`src/rtl/lost_pkg.sv`:
```
// Shared definitions for the signal-transition logger: event word layout and arming length.
// Event word layout, LSB first: changed[NCH], level[NCH], timestamp[TSW].
package lost_pkg;

  localparam int ARM_CYCLES  = 3;
  localparam int EVT_CHG_LSB = 0;

  function automatic int EVT_LVL_LSB(input int nch);
    return nch;
  endfunction

  function automatic int EVT_TS_LSB(input int nch);
    return 2 * nch;
  endfunction

  function automatic int EVT_W(input int nch, input int tsw);
    return tsw + 2 * nch;
  endfunction

endpackage

```
`src/rtl/evt_fifo.sv`:
```
// First-word-fall-through event FIFO; a write into a full FIFO is accepted when a read retires the head in the same cycle.
module evt_fifo #(
  parameter int WIDTH = 8,
  parameter int DEPTH = 8
) (
  input  logic             clk,
  input  logic             rst,
  input  logic             wr_en,
  input  logic [WIDTH-1:0] wr_data,
  output logic             wr_accept,
  input  logic             rd_en,
  output logic [WIDTH-1:0] rd_data,
  output logic             rd_accept,
  output logic             full,
  output logic             empty
);

  localparam int AW = $clog2(DEPTH);

  logic [WIDTH-1:0] mem [DEPTH];
  logic [AW:0]      wr_ptr;
  logic [AW:0]      rd_ptr;

  // Pointers carry one extra wrap bit to tell full from empty.
  assign empty     = (wr_ptr == rd_ptr);
  assign full      = (wr_ptr[AW] != rd_ptr[AW]) && (wr_ptr[AW-1:0] == rd_ptr[AW-1:0]);
  assign rd_accept = rd_en && !empty;
  assign wr_accept = wr_en && (!full || rd_accept);
  assign rd_data   = mem[rd_ptr[AW-1:0]];

  always_ff @(posedge clk or posedge rst) begin
    if (rst) begin
      wr_ptr <= '0;
      rd_ptr <= '0;
    end else begin
      if (wr_accept) wr_ptr <= wr_ptr + 1'b1;
      if (rd_accept) rd_ptr <= rd_ptr + 1'b1;
    end
  end

  always_ff @(posedge clk) begin
    if (wr_accept) mem[wr_ptr[AW-1:0]] <= wr_data;
  end

endmodule

```
`src/rtl/transition_capture.sv`:
```
// Capture front end: synchronises the monitored lines, timestamps level changes and wrap markers,
// queues them in an event FIFO and mirrors FIFO occupancy on the up/down strobes.
module transition_capture
  import lost_pkg::*;
#(
  parameter int NCH   = 4,
  parameter int TSW   = 24,
  parameter int DEPTH = 8
) (
  input  logic                 clk,
  input  logic                 rst,
  input  logic [NCH-1:0]       sig_in,
  output logic                 evt_valid,
  input  logic                 evt_ready,
  output logic [TSW+2*NCH-1:0] evt_data,
  output logic                 up,
  output logic                 down,
  output logic                 overflow,
  input  logic                 ovf_clr
);

  localparam int W       = EVT_W(NCH, TSW);
  localparam int TS_LSB  = EVT_TS_LSB(NCH);
  localparam int LVL_LSB = EVT_LVL_LSB(NCH);

  logic [NCH-1:0] s1;
  logic [NCH-1:0] s2;
  logic [NCH-1:0] prev;
  logic [TSW-1:0] ts;
  logic [1:0]     arm_cnt;

  logic [NCH-1:0] changed;
  logic           armed;
  logic           evt_gen;
  logic [W-1:0]   evt_word;
  logic [W-1:0]   fifo_dout;
  logic           enq;
  logic           deq;
  logic           fifo_full;
  logic           fifo_empty;
  logic           drop;

  // prev tracks s2 even while disarmed, so lines already high at reset never look like edges.
  always_ff @(posedge clk or posedge rst) begin
    if (rst) begin
      s1      <= '0;
      s2      <= '0;
      prev    <= '0;
      ts      <= '0;
      arm_cnt <= 2'(ARM_CYCLES);
    end else begin
      s1   <= sig_in;
      s2   <= s1;
      prev <= s2;
      ts   <= ts + 1'b1;
      if (arm_cnt != 2'd0) arm_cnt <= arm_cnt - 2'd1;
    end
  end

  assign changed = s2 ^ prev;
  assign armed   = (arm_cnt == 2'd0);
  // A transition in the all-ones cycle doubles as the wrap indication, so one word covers both.
  assign evt_gen = armed && ((changed != '0) || (&ts));

  always_comb begin
    evt_word                         = '0;
    evt_word[TS_LSB +: TSW]          = ts;
    evt_word[LVL_LSB +: NCH]         = s2;
    evt_word[EVT_CHG_LSB +: NCH]     = changed;
  end

  evt_fifo #(
    .WIDTH (W),
    .DEPTH (DEPTH)
  ) u_evt_fifo (
    .clk       (clk),
    .rst       (rst),
    .wr_en     (evt_gen),
    .wr_data   (evt_word),
    .wr_accept (enq),
    .rd_en     (evt_ready),
    .rd_data   (fifo_dout),
    .rd_accept (deq),
    .full      (fifo_full),
    .empty     (fifo_empty)
  );

  assign drop      = evt_gen && fifo_full && !deq;
  assign evt_valid = !fifo_empty;
  assign evt_data  = evt_valid ? fifo_dout : '0;

  // Strobes never overlap: a simultaneous enqueue and dequeue leaves occupancy unchanged.
  always_ff @(posedge clk or posedge rst) begin
    if (rst) begin
      up       <= 1'b0;
      down     <= 1'b0;
      overflow <= 1'b0;
    end else begin
      up   <= enq && !deq;
      down <= deq && !enq;
      if (drop)         overflow <= 1'b1;
      else if (ovf_clr) overflow <= 1'b0;
    end
  end

endmodule

```
`config.mk`:
```
export PLATFORM = asap7
export DESIGN_NAME = transition_capture
export DESIGN_NICKNAME = d
export VERILOG_FILES = /design/src/rtl/lost_pkg.sv /design/src/rtl/evt_fifo.sv /design/src/rtl/transition_capture.sv
export SDC_FILE = /design/constraint.sdc
export NUM_CORES = 1
export LEC_CHECK = 0
export BUFFER_PORTS_ARGS = -buffer_cell BUFx2_ASAP7_75t_R
export CORE_ASPECT_RATIO = 2
export CORE_MARGIN = 1.2
export CORE_UTILIZATION = 59
export CORNER = TC
export CTS_CLUSTER_DIAMETER = 20
export DETAILED_ROUTE_END_ITERATION = 6
export GPL_TIMING_DRIVEN = 0
export HOLD_SLACK_MARGIN = 6.0
export PLACE_DENSITY = 0.77
export SYNTH_ARGS = -nofsm -noshare
export SYNTH_HDL_FRONTEND = slang
export SYNTH_HIERARCHICAL = 1
export SYNTH_MINIMUM_KEEP_SIZE = 0
export SYNTH_SLANG_ARGS = --single-unit
```
`constraint.sdc`:
```
# times in ps, capacitances in fF
create_clock -name clk -period 1090 [get_ports clk]
set_clock_uncertainty 10 [all_clocks]
set_input_delay 54.5 -clock clk [delete_from_list [all_inputs] [get_ports clk]]
set_output_delay 54.5 -clock clk [all_outputs]
set_load 2 [all_outputs]
```
`asap7_excerpts/config.mk`:
```
# Some lines of asap7/config.mk
# The design's config.mk overrides what is set with ?=.
export DONT_USE_CELLS          = *x1p*_ASAP7* *xp*_ASAP7*
export DONT_USE_CELLS          += SDF* ICG*
export IO_PLACER_H             ?= M4
export IO_PLACER_V             ?= M5
export MIN_ROUTING_LAYER       ?= M2
export MIN_CLK_ROUTING_LAYER   ?= M4
export MAX_ROUTING_LAYER       ?= M7
```
`asap7_excerpts/tech.lef`:
```
# Some lines of asap7/lef/asap7_tech_1x_201209.lef
LAYER M2
  TYPE ROUTING ;
  DIRECTION HORIZONTAL ;
  WIDTH 0.018 ;
  PITCH 0.045 0.036 ;
END M2
LAYER M3
  TYPE ROUTING ;
  DIRECTION VERTICAL ;
  PITCH 0.036 ;
  WIDTH 0.018 ;
END M3
LAYER M4
  TYPE ROUTING ;
  DIRECTION HORIZONTAL ;
  PITCH 0.048 ;
  WIDTH 0.024 ;
END M4
LAYER M5
  TYPE ROUTING ;
  DIRECTION VERTICAL ;
  PITCH 0.048 ;
  WIDTH 0.024 ;
END M5
LAYER M6
  TYPE ROUTING ;
  DIRECTION HORIZONTAL ;
  PITCH 0.064 ;
  WIDTH 0.032 ;
END M6
LAYER M7
  TYPE ROUTING ;
  DIRECTION VERTICAL ;
  PITCH 0.064 ;
  WIDTH 0.032 ;
  TYPE ROUTING ;
  DIRECTION VERTICAL ;
END M7
# Some lines of asap7/lef/asap7sc7p5t_28_R_1x_220121a.lef
SITE asap7sc7p5t
  CLASS CORE ;
  SIZE 0.054 BY 0.270 ;
END asap7sc7p5t
```
`asap7_excerpts/setRC.tcl`:
```
# Some lines of asap7/setRC.tcl
# Resistance in kohm and capacitance in fF, per um of wire. Final timing uses extracted values instead.
set_layer_rc -layer M2 -resistance 4.62311E-02 -capacitance 1.84542E-01
set_layer_rc -layer M3 -resistance 3.63251E-02 -capacitance 1.53955E-01
set_layer_rc -layer M4 -resistance 2.03083E-02 -capacitance 1.89434E-01
set_layer_rc -layer M5 -resistance 1.93005E-02 -capacitance 1.71593E-01
set_layer_rc -layer M6 -resistance 1.18619E-02 -capacitance 1.76146E-01
set_layer_rc -layer M7 -resistance 1.25311E-02 -capacitance 1.47030E-01
set_wire_rc -signal -resistance 3.23151E-02 -capacitance 1.73323E-01
set_wire_rc -clock -resistance 5.13971E-02 -capacitance 1.44549E-01
```
`asap7_excerpts/cells.lib`:
```
/* An excerpt, not the whole library; the values are those that the flow read. It holds, for a
   selection of cell families, the type with the most total area after synthesis (run 1). Some cells
   of the worst setup path after layout (run 1) are included. Delay tables are given for some arcs
   of that path. Units and nominal conditions, the same in each file, are given once. Everything
   else is left out. */
/* asap7/lib/NLDM/asap7sc7p5t_AO_RVT_TT_nldm_211120.lib.gz */
library (asap7sc7p5t_AO_RVT_TT_nldm_211120) {
  delay_model : table_lookup;
  capacitive_load_unit (1,ff);
  leakage_power_unit : "1pW";
  time_unit : "1ps";
  voltage_unit : "1V";
  input_threshold_pct_fall : 50;
  input_threshold_pct_rise : 50;
  nom_temperature : 25;
  nom_voltage : 0.7;
  output_threshold_pct_fall : 50;
  output_threshold_pct_rise : 50;
  slew_lower_threshold_pct_fall : 10;
  slew_lower_threshold_pct_rise : 10;
  slew_upper_threshold_pct_fall : 90;
  slew_upper_threshold_pct_rise : 90;
  operating_conditions (PVT_0P7V_25C) {
    process : 1;
    temperature : 25;
    voltage : 0.7;
  }
  cell (AO21x2_ASAP7_75t_R) {
    area : 0.10206;
    leakage_power () {
      value : 173.034;
    }
    pin (Y) {
      direction : output;
      function : "(A1 * A2) + (B)";
      max_capacitance : 92.16;
    }
    pin (A1) {
      direction : input;
      capacitance : 0.556339;
      rise_capacitance : 0.556339;
      fall_capacitance : 0.548766;
    }
    pin (A2) {
      direction : input;
      capacitance : 0.5718;
      rise_capacitance : 0.5718;
      fall_capacitance : 0.571398;
    }
    pin (B) {
      direction : input;
      capacitance : 0.572446;
      rise_capacitance : 0.565206;
      fall_capacitance : 0.572446;
    }
  }
}
/* asap7/lib/NLDM/asap7sc7p5t_INVBUF_RVT_TT_nldm_220122.lib.gz */
library (asap7sc7p5t_INVBUF_RVT_TT_nldm_211120) {
  lu_table_template (delay_template_7x7_x1) {
    variable_1 : input_net_transition;
    variable_2 : total_output_net_capacitance;
  }
  cell (BUFx6f_ASAP7_75t_R) {
    area : 0.1458;
    pin (Y) {
      direction : output;
      function : "A";
      max_capacitance : 184.32;
      timing () {
        related_pin : "A";
        timing_sense : positive_unate;
        timing_type : combinational;
        cell_fall (delay_template_7x7_x1) {
          index_1 ("5, 10, 20, 40, 80, 160, 320");
          index_2 ("2.88, 5.76, 11.52, 23.04, 46.08, 92.16, 184.32");
          values ( \
            "15.8558, 18.1043, 21.8641, 28.5753, 41.4033, 66.7055, 117.228", \
            "17.6858, 19.9362, 23.7036, 30.4251, 43.2495, 68.5685, 119.083", \
            "21.2604, 23.4789, 27.2467, 33.9522, 46.7578, 72.028, 122.543", \
            "27.2737, 29.6023, 33.501, 40.2615, 53.0502, 78.4474, 128.971", \
            "35.5785, 38.1133, 42.1747, 49.1103, 61.9839, 87.2891, 137.748", \
            "46.8189, 49.6562, 54.0969, 61.3466, 74.2953, 99.6163, 150.213", \
            "62.2754, 65.5446, 70.569, 78.3292, 91.6669, 116.761, 167" \
          );
        }
      }
    }
    pin (A) {
      direction : input;
      capacitance : 1.20287;
      rise_capacitance : 1.20169;
      fall_capacitance : 1.20287;
    }
  }
  cell (INVx1_ASAP7_75t_R) {
    area : 0.04374;
    leakage_power () {
      value : 51.1588;
    }
    pin (Y) {
      direction : output;
      function : "!A";
      max_capacitance : 46.08;
    }
    pin (A) {
      direction : input;
      capacitance : 0.619928;
      rise_capacitance : 0.619928;
      fall_capacitance : 0.619647;
    }
  }
}
/* asap7/lib/NLDM/asap7sc7p5t_OA_RVT_TT_nldm_211120.lib.gz */
library (asap7sc7p5t_OA_RVT_TT_nldm_211120) {
  lu_table_template (delay_template_7x7_x1) {
    variable_1 : input_net_transition;
    variable_2 : total_output_net_capacitance;
  }
  cell (OA211x2_ASAP7_75t_R) {
    area : 0.11664;
    pin (Y) {
      direction : output;
      function : "(A1 * B * C) + (A2 * B * C)";
      max_capacitance : 92.16;
      timing () {
        related_pin : "A1";
        timing_sense : positive_unate;
        timing_type : combinational;
        cell_rise (delay_template_7x7_x1) {
          index_1 ("5, 10, 20, 40, 80, 160, 320");
          index_2 ("1.44, 2.88, 5.76, 11.52, 23.04, 46.08, 92.16");
          values ( \
            "26.0492, 30.1948, 37.1163, 49.3414, 72.4842, 118.121, 209.116", \
            "27.4444, 31.5952, 38.5085, 50.7298, 73.8825, 119.529, 210.524", \
            "30.5091, 34.6449, 41.5378, 53.7815, 76.9395, 122.585, 213.587", \
            "36.2462, 40.3988, 47.3054, 59.5607, 82.7075, 128.369, 219.378", \
            "44.6327, 48.8613, 55.8159, 68.2865, 91.5128, 137.177, 228.186", \
            "55.7245, 60.074, 67.189, 79.3784, 102.921, 148.786, 239.724", \
            "69.3454, 74.2282, 81.7586, 94.1657, 117.352, 162.999, 254.447" \
          );
        }
      }
    }
    pin (A1) {
      direction : input;
      capacitance : 0.488092;
      rise_capacitance : 0.483123;
      fall_capacitance : 0.488092;
    }
    pin (A2) {
      direction : input;
      capacitance : 0.516908;
      rise_capacitance : 0.516651;
      fall_capacitance : 0.516908;
    }
    pin (B) {
      direction : input;
      capacitance : 0.393812;
      rise_capacitance : 0.393812;
      fall_capacitance : 0.387549;
    }
    pin (C) {
      direction : input;
      capacitance : 0.404454;
      rise_capacitance : 0.404454;
      fall_capacitance : 0.395856;
    }
  }
}
/* asap7/lib/NLDM/asap7sc7p5t_SEQ_RVT_TT_nldm_220123.lib */
library (asap7sc7p5t_SEQ_RVT_TT_nldm_220123) {
  cell (DFFHQNx1_ASAP7_75t_R) {
    area : 0.2916;
    leakage_power () {
      value : 229.737;
    }
    pin (QN) {
      direction : output;
      function : "IQN";
      max_capacitance : 46.08;
    }
    pin (CLK) {
      direction : input;
      capacitance : 0.474736;
      rise_capacitance : 0.474467;
      fall_capacitance : 0.474736;
    }
    pin (D) {
      direction : input;
      capacitance : 0.558822;
      rise_capacitance : 0.558822;
      fall_capacitance : 0.555706;
    }
    ff (IQN,IQNN) {
      clocked_on : "CLK";
      next_state : "!D";
    }
  }
}
```
# ---- The excerpt's cells in the synthesized netlist (run 1)
# cell_type count area_um2
set synth_cell_usage {}
lappend synth_cell_usage {DFFHQNx1 256 74.650}
lappend synth_cell_usage {AO21x2 179 18.269}
lappend synth_cell_usage {INVx1 304 13.297}
lappend synth_cell_usage {OA211x2 97 11.314}
lappend synth_cell_usage {BUFx6f 25 3.645}
lappend synth_cell_usage {{other types (28)} 899 99.319}
lappend synth_cell_usage {{all cells} 1760 220.493}

# ---- Worst setup path after layout (run 1), arc by arc
# With extracted wires. A load is pins plus wire; the timer also models wire resistance, so a delay can differ from the table's value at that load.
dict set report layout_launch {
  path_kind {flip-flop to flip-flop}
  launch_clk_at_ps 86.3
}
# cell_type arc edge_in_out wire_delay_in_ps input_slew_ps load_fF cell_delay_ps
set layout_path_arcs {}
lappend layout_path_arcs {DFFASRHQNx1 CLK->QN rise->fall 0.0 18.7 3.72 75.6}
lappend layout_path_arcs {OR5x1 A->Y fall->fall 0.5 45.0 5.41 67.4}
lappend layout_path_arcs {OR3x2 B->Y fall->fall 2.1 51.8 6.16 56.1}
lappend layout_path_arcs {OR3x1 A->Y fall->fall 1.3 32.6 1.64 37.5}
lappend layout_path_arcs {BUFx6f A->Y fall->fall 0.2 18.8 9.91 23.3}
lappend layout_path_arcs {NOR3x1 B->Y fall->rise 5.2 24.5 1.65 20.0}
lappend layout_path_arcs {OA211x2 A1->Y rise->rise 0.3 23.5 4.54 39.3}
lappend layout_path_arcs {AND2x2 B->Y rise->rise 0.8 29.1 9.11 40.3}
lappend layout_path_arcs {BUFx2 A->Y rise->rise 0.7 49.6 16.28 56.5}
lappend layout_path_arcs {BUFx2 A->Y rise->rise 6.7 83.6 8.62 49.2}
lappend layout_path_arcs {AND4x1 C->Y rise->rise 3.9 47.1 0.74 36.3}
lappend layout_path_arcs {AO21x2 B->Y rise->rise 0.1 15.6 0.69 17.6}
dict set report layout_capture {
  t_arrival_ps 627.0
  required_ps 1150.0
  path_slack_ps 523.0
}

==> impl_results.md, run 1 <==
* Outcome: completed
* Crit path time final at 567 ps
* GPL Wtd Cong at 0.606
* RSZ-0062 raised after global routing: no
* CTS max path bufs at 3
* Fin crit share at 0.520
* Routed WL per cell at 2.51 microns
* VDD IR max at 2080 uV
* Die Height at 29.7 microns
* Clock Latency Late Sink at 87 ps
* Static leakage at 217 nW
* Worst slew pin tran at 91.6 ps
* Req. time, crit path at 1150 ps
* Post-Synthesis Cells at 1,760
* Initial Util at 0.600
* Final net count at 1,896
* Core Rows at 100
* Register bit total from synthesis at 305
* Number of buffers created by CTS at 16
* Distinct cells, synth at 33
* Vias in the first global route at 14,500
* Commonest non-fill, non-tap cell in the layout: INVx1
* Final hold violation count at 0
* Share of the synthesized area in the top cell type at 0.339
* Top cells by area in the synthesized netlist: DFFHQNx1 (34%), DFFASRHQNx1 (8.4%), AO21x2 (8.3%)
* Antenna diodes at 0
* Drt drc at 0
* Gr ovfl total at 0
* Hpwl dp at 3850 microns
* Ys async rst share at 0.161
* I/O pins at 44
* Worst-path fanout max at 10
* Max-slew violation count at 0
* Worst EP arrival at 627 ps
* Leading cell types in the layout, fill and taps excluded: INVx1 (303), DFFHQNx1 (256), AO21x2 (179)
* Share of post-route cells with drive strength above 1 at 0.336
* Synth Warn # at 33
* Post-cts resize count at 0
* Synth-to-layout area growth at 8.71%
* Setup bufs post-CTS at 0
* Slew headroom at 0.714
* CP Capture Type: flip-flop
* Htree depth at 1
* Detailed Routing Iterations Pass 1 at 4
* CORE AREA at 367 sq um
* Max-Cap Viols at 0
* Clock slew at reported path FFs at 19 ps
* Setup tns final at 0 ps
* Total GRT Usage at 0.129
* Pwr Density at 6570 nW/um^2
* Synthesized area at 220 sq um
* Seq/Total Area, Yosys at 0.423
* FMAX at 1760 MHz
* Clock tree sinks at 305
* CTS tree: done
* Die X-Extent at 16.1 microns
* Die area at 478 sq um
* Ys flop type: DFFHQNx1
* Largest net degree at the start of global routing at 26
* Clk root buf: BUFx8
* Syn Area/Cell at 0.125 sq um
* Iteration-0 DRC Markers at 340
* Detailed Route WL at 5270 microns
* CP startpoint kind: flip-flop
* Area leader, netlist: DFFHQNx1
* PnR Total Power at 0.00158 W
* Worst setup path class: flip-flop to flip-flop
* IO Port Bufs at 43
* Final Core Density at 0.652
* Hold Buf Count CTS at 19
* Endpoints failing setup at 0
* Global-route wire length before repair at 7860 microns
* Final ANT Viol Nets at 0
* Via count at 15,800
* Hold Path Class: input pin to flip-flop
* Avg Vias per Cell at 7.53
==> through the flow <==
| stage | hold slack [ps] | instance area, sq um | setup WS [ps] | instances |
|---|---|---|---|---|
| after floorplan | 34.1 | 223 | 616 | 1807 |
| final | 8.16 | 240 | 523 | 2098 |
| after global placement | 36.9 | 232 | 540 | 2050 |
| after CTS | 6.32 | 240 | 532 | 2098 |
| after global routing | 6.61 | 240 | 511 | 2098 |
| after detailed placement | 37.0 | 232 | 536 | 2051 |
==> synth_stat cells (2+ instances only) <==
cell type	instances
AO21x2	179
BUFx4f	3
DFFASRHQNx1	49
AND3x1	102
XNOR2x2	21
NOR2x1	38
NAND3x2	3
DFFHQNx1	256
OA211x2	97
OR5x1	2
AND2x2	50
BUFx6f	25
AOI21x1	64
TIEHIx1	2
OR3x1	45
NAND2x1	96
AND4x1	98
OA21x2	33
INVx1	304
BUFx3	23
OR2x2	5
OR4x1	4
OAI21x1	5
XNOR2x1	4
BUFx2	92
XOR2x2	9
NAND2x2	3
AO21x1	143
==> report_power, final <==
part | switching (W) | total [W] | internal (W)
logic | 0.000449 | 0.000853 | 0.000404
clock network | 0.000112 | 0.000234 | 0.000121
registers | 0.0000420 | 0.000488 | 0.000446
total | 0.000603 | 0.00158 | 0.000971
==> routing by layer <==
layer	GRT usage	wire [microns]	vias to the layer above
M6	0	0	0
M7	0	0	-
M5	0.0277	145	0
M3	0.319	3010	1068
M1	-	-	6018
M4	0.0172	462	138
M2	0.253	1660	8564
==> sequential cells by signal (all words and copies together) (netlist names) <==
register and cells:
arm_cnt 2, down 1, overflow 1, prev 4
s1 4, s2 4, ts 24, u_evt_fifo/mem 256
u_evt_fifo/rd_ptr 4, u_evt_fifo/wr_ptr 4, up 1
==> path summary, 6_finish.rpt <==
| path | from | slack (ps) | cells past startpoint | to |
|---|---|---|---|---|
| setup / recovery | ts[0] | 523 | 11 | u_evt_fifo/mem[4][21] |
| hold reg to reg | s1[0] | 33 | 1 | s2[0] |
| max in group asynchronous | rst | 954 | 6 | ts[16] |
| min in group asynchronous | rst | 19 | 5 | u_evt_fifo/wr_ptr[0] |
| setup reg to reg | ts[0] | 523 | 11 | u_evt_fifo/mem[4][21] |
| hold / removal | sig_in[1] | 8 | 4 | s1[1] |
==> area by class of cell <==
type / instances / area, sq um
Tap cell: 200 / 5.83
Fill cell: 2110 / 128
Inverter: 304 / 13.3
Timing Repair Buffer: 63 / 4.84
Sequential cell: 305 / 93.2
Buffer: 144 / 13.0
Clock buffer: 28 / 6.46
Multi-Input combinational cell: 1005 / 101
Tie cell: 49 / 2.14
==> cells by family (layout without fill, tap and decap cells) <==
family / count (synthesis) / in the layout / synth area share
AO/OA/AOI/OAI: 522 / 522 / 0.243
other: 2 / 49 / 0.000397
flip-flops: 305 / 305 / 0.423
AND/OR/NAND/NOR: 449 / 449 / 0.189
XOR/XNOR: 34 / 34 / 0.0250
buffers and inverters: 448 / 539 / 0.119
==> worst max-delay path: stages (launching register included) <==
cell	delay, ps
DFFASRHQNx1	76
OR5x1	67
OR3x2	56
OR3x1	37
BUFx6f	23
NOR3x1	20
OA211x2	39
AND2x2	40
BUFx2	57
BUFx2	49
AND4x1	36
AO21x2	18
No activity file was read; power rests on OpenSTA's default activity.
==> run 2, diff against run 1 <==
Clock period 1090 ps to 538 ps, I/O delays scaled along.
==> run 2 against run 1 <==
Effect of this change:
- combinational power up 100%
- design area up 0.44%
- first-iteration DRC count up 20%
- clock power up 100%
- flip-flop and latch count unchanged
- sequential share of layout area down 0.17 points
- via count up 0.23%
- die area unchanged
- hold slack better by 3.9 ps
- total power up 100%
- final cell count up 0.62%
- sequential power up 100%
- largest cell class unchanged
==> impl_results.md, run 2 (synthesis gave the netlist of run 1 again) <==
* Outcome: completed
* FMAX at 1910 MHz (+8.5%)
* Core Rows at 100 (unchanged)
* Worst hold start: evt_ready
* CTS max path bufs at 3 (unchanged)
* Largest register FFs at 256 (unchanged)
* Worst r2r path cells at 11 (unchanged)
* Final ANT Viol Nets at 0 (unchanged)
* Max-Cap Viols at 0 (unchanged)
* Final hold violation count at 0 (unchanged)
* Hold path endpoint: u_evt_fifo/rd_ptr[2]
* Detailed Routing Iterations Pass 1 at 4 (unchanged)
* Die area at 478 sq um (unchanged)
* Grt M3 use at 0.320 (+0.00141)
* Hold Path Class: input pin to flip-flop
* Fin crit share at 0.971 (+0.451)
* Global-route M2 utilization at 0.254 (+0.000417)
* Most frequent CP cell: AND3x1
* CTS tree: done
* R2R setup slack at 15 ps (-508 ps)
* Worst-path fanout max at 10 (unchanged)
* Final net count at 1,909 (+0.69%)
* Drt drc at 0 (unchanged)
* Initial Util at 0.600 (unchanged)
* Req. time, crit path at 597 ps (-553 ps)
* Critical R2R Capture: u_evt_fifo/mem[2][23]
* Antenna diodes at 0 (unchanged)
* Final standard cell area without fillers at 241 sq um (+0.44%)
* Hold path cells at 5 (+1)
* Busiest layer in global routing: M3
* Largest net degree at the start of global routing at 26 (unchanged)
* Crit path time final at 523 ps (-44.5 ps)
* Slowest-stage cell, CP: DFFASRHQNx1
* Max-slew violation count at 0 (unchanged)
* Number of buffers created by CTS at 16 (unchanged)
* Die Height at 29.7 microns (unchanged)
* CP startpoint kind: flip-flop
* Worst slew pin tran at 91.3 ps (-0.231 ps)
* Clk root buf: BUFx8
* Reg-to-Reg Start: ts[0]
* Vias in the first global route at 14,600 (+0.19%)
* Iteration-0 DRC Markers at 407 (+20%)
* Endpoints failing setup at 0 (unchanged)
* Via count at 15,800 (+0.23%)
* Avg Vias per Cell at 7.50 (-0.39%)
* Leading cell types in the layout, fill and taps excluded: INVx1 (303), DFFHQNx1 (256), AO21x2 (179)
* Routed WL per cell at 2.51 microns (-0.14%)
* I/O pins at 44 (unchanged)
* Global-route wire length before repair at 7880 microns (+0.32%)
* Clock Latency Late Sink at 87 ps (about the same)
* VDD IR max at 4210 uV (+100%)
* # fillers at 2,102 (-0.38%)
* Clock slew at reported path FFs at 19 ps (about the same)
* CP Capture Type: flip-flop
* Detailed Route WL at 5300 microns (+0.47%)
* Grt M4 use at 0.0172 (unchanged)
* Pwr Density at 13,300 nW/um^2 (+100%)
* Worst EP arrival at 582 ps (-46 ps)
* RSZ-0062 raised after global routing: no
* Total GRT Usage at 0.130 (+0.000402)
* Synth-to-layout area growth at 9.18%
* CORE AREA at 367 sq um (unchanged)
* Hpwl dp at 3850 microns (unchanged)
* Clock tree sinks at 305 (unchanged)
* Htree depth at 1 (unchanged)
* Worst hold margin at 12.1 ps (+3.90 ps)
* Die X-Extent at 16.1 microns (unchanged)
* Worst setup path class: flip-flop to flip-flop
* Crit-path max cell delay at 67 ps (-9 ps)
* Slew headroom at 0.715 (+0.000723)
* PnR Total Power at 0.00319 W (+100%)
* Cell Area, Placed at 232 sq um (unchanged)
* IO Port Bufs at 43 (unchanged)
* Commonest non-fill, non-tap cell in the layout: INVx1
* GPL Wtd Cong at 0.606 (unchanged)
* Share of post-route cells with drive strength above 1 at 0.341 (+0.00504)
* Cells along the critical path: OR5x1 > OR3x2 > OR3x1 > BUFx6f > NOR3x1 > OA211x2 > AND2x2 > AND3x1 > BUFx2 > AND3x1 > AO21x2
* Static leakage at 219 nW (+0.65%)
* Gr ovfl total at 0 (unchanged)
run 2: changes by cell type in the layout (fill, tap and decap cells not counted):
cell    before  now
BUFx2      159  168
BUFx3       23   26
AND3x1     102  101
AND3x2       0    1
BUFx4f       4    5
run 2: report_power, final:
group          leakage, nW  internal (W)  switching (W)
combinational          144      0.000820       0.000911
clock                 9.75      0.000246       0.000226
sequential            65.1      0.000903      0.0000850
run 2: worst max-delay path by stage:
stage	slack, ps	endpoint	depth (start not counted)	startpoint
floorplan	64	u_evt_fifo/mem[4][30]	11	ts[0]
global placement	-12	u_evt_fifo/mem[4][24]	11	ts[0]
global route	4	u_evt_fifo/mem[2][15]	11	ts[0]
finish	15	u_evt_fifo/mem[2][23]	11	ts[0]
detailed placement	-16	u_evt_fifo/mem[4][21]	11	ts[0]
CTS	7	u_evt_fifo/mem[4][23]	11	ts[0]
run 2: per-stage QoR:
stage	TNS, ps	instances	util	setup WS, ps
2_1_floorplan	0	1807	-	64.3
3_3_place_gp	-112	2050	0.630	-12.1
3_5_place_dp	-144	2051	0.631	-16.3
4_1_cts	0	2110	0.655	6.68
5_1_grt	0	2111	0.655	3.56
6_report	0	2111	0.655	15.5
run 2: area by class of cell:
class	instances	area, sq um	share of cell area
plain buffers	143	12.9	0.0538
clock buffers	28	6.46	0.0268
well taps	200	5.83	0.0242
tie cells	49	2.14	0.00890
multi-input cells	1005	101	0.419
repair buffers	77	5.90	0.0245
inverters	304	13.3	0.0553
flip-flops and latches	305	93.2	0.387
run 2: metal layers:
metal	routed length [microns]	part of all wire
M4	483	0.091
M2	1660	0.31
M6	0	0
M5	141	0.027
M7	0	0
M3	3020	0.57
run 2: repair_timing:
item / CTS / global route
endpoints found under the hold margin: 60 / 0
pin swaps: 1 / 0
hold buffers: 30 / 0
endpoints found under the setup margin: 10 / 68
setup buffers: 1 / 2
resized for setup: 2 / 1
run 2: worst max-delay path, delay by kind of cell (launching register included):
kind,cells,cell delay (ps)
and+or+nand+nor,7,286
AOI/OAI and AO/OA,2,57
DFF,1,67
buffers and inverters,2,71
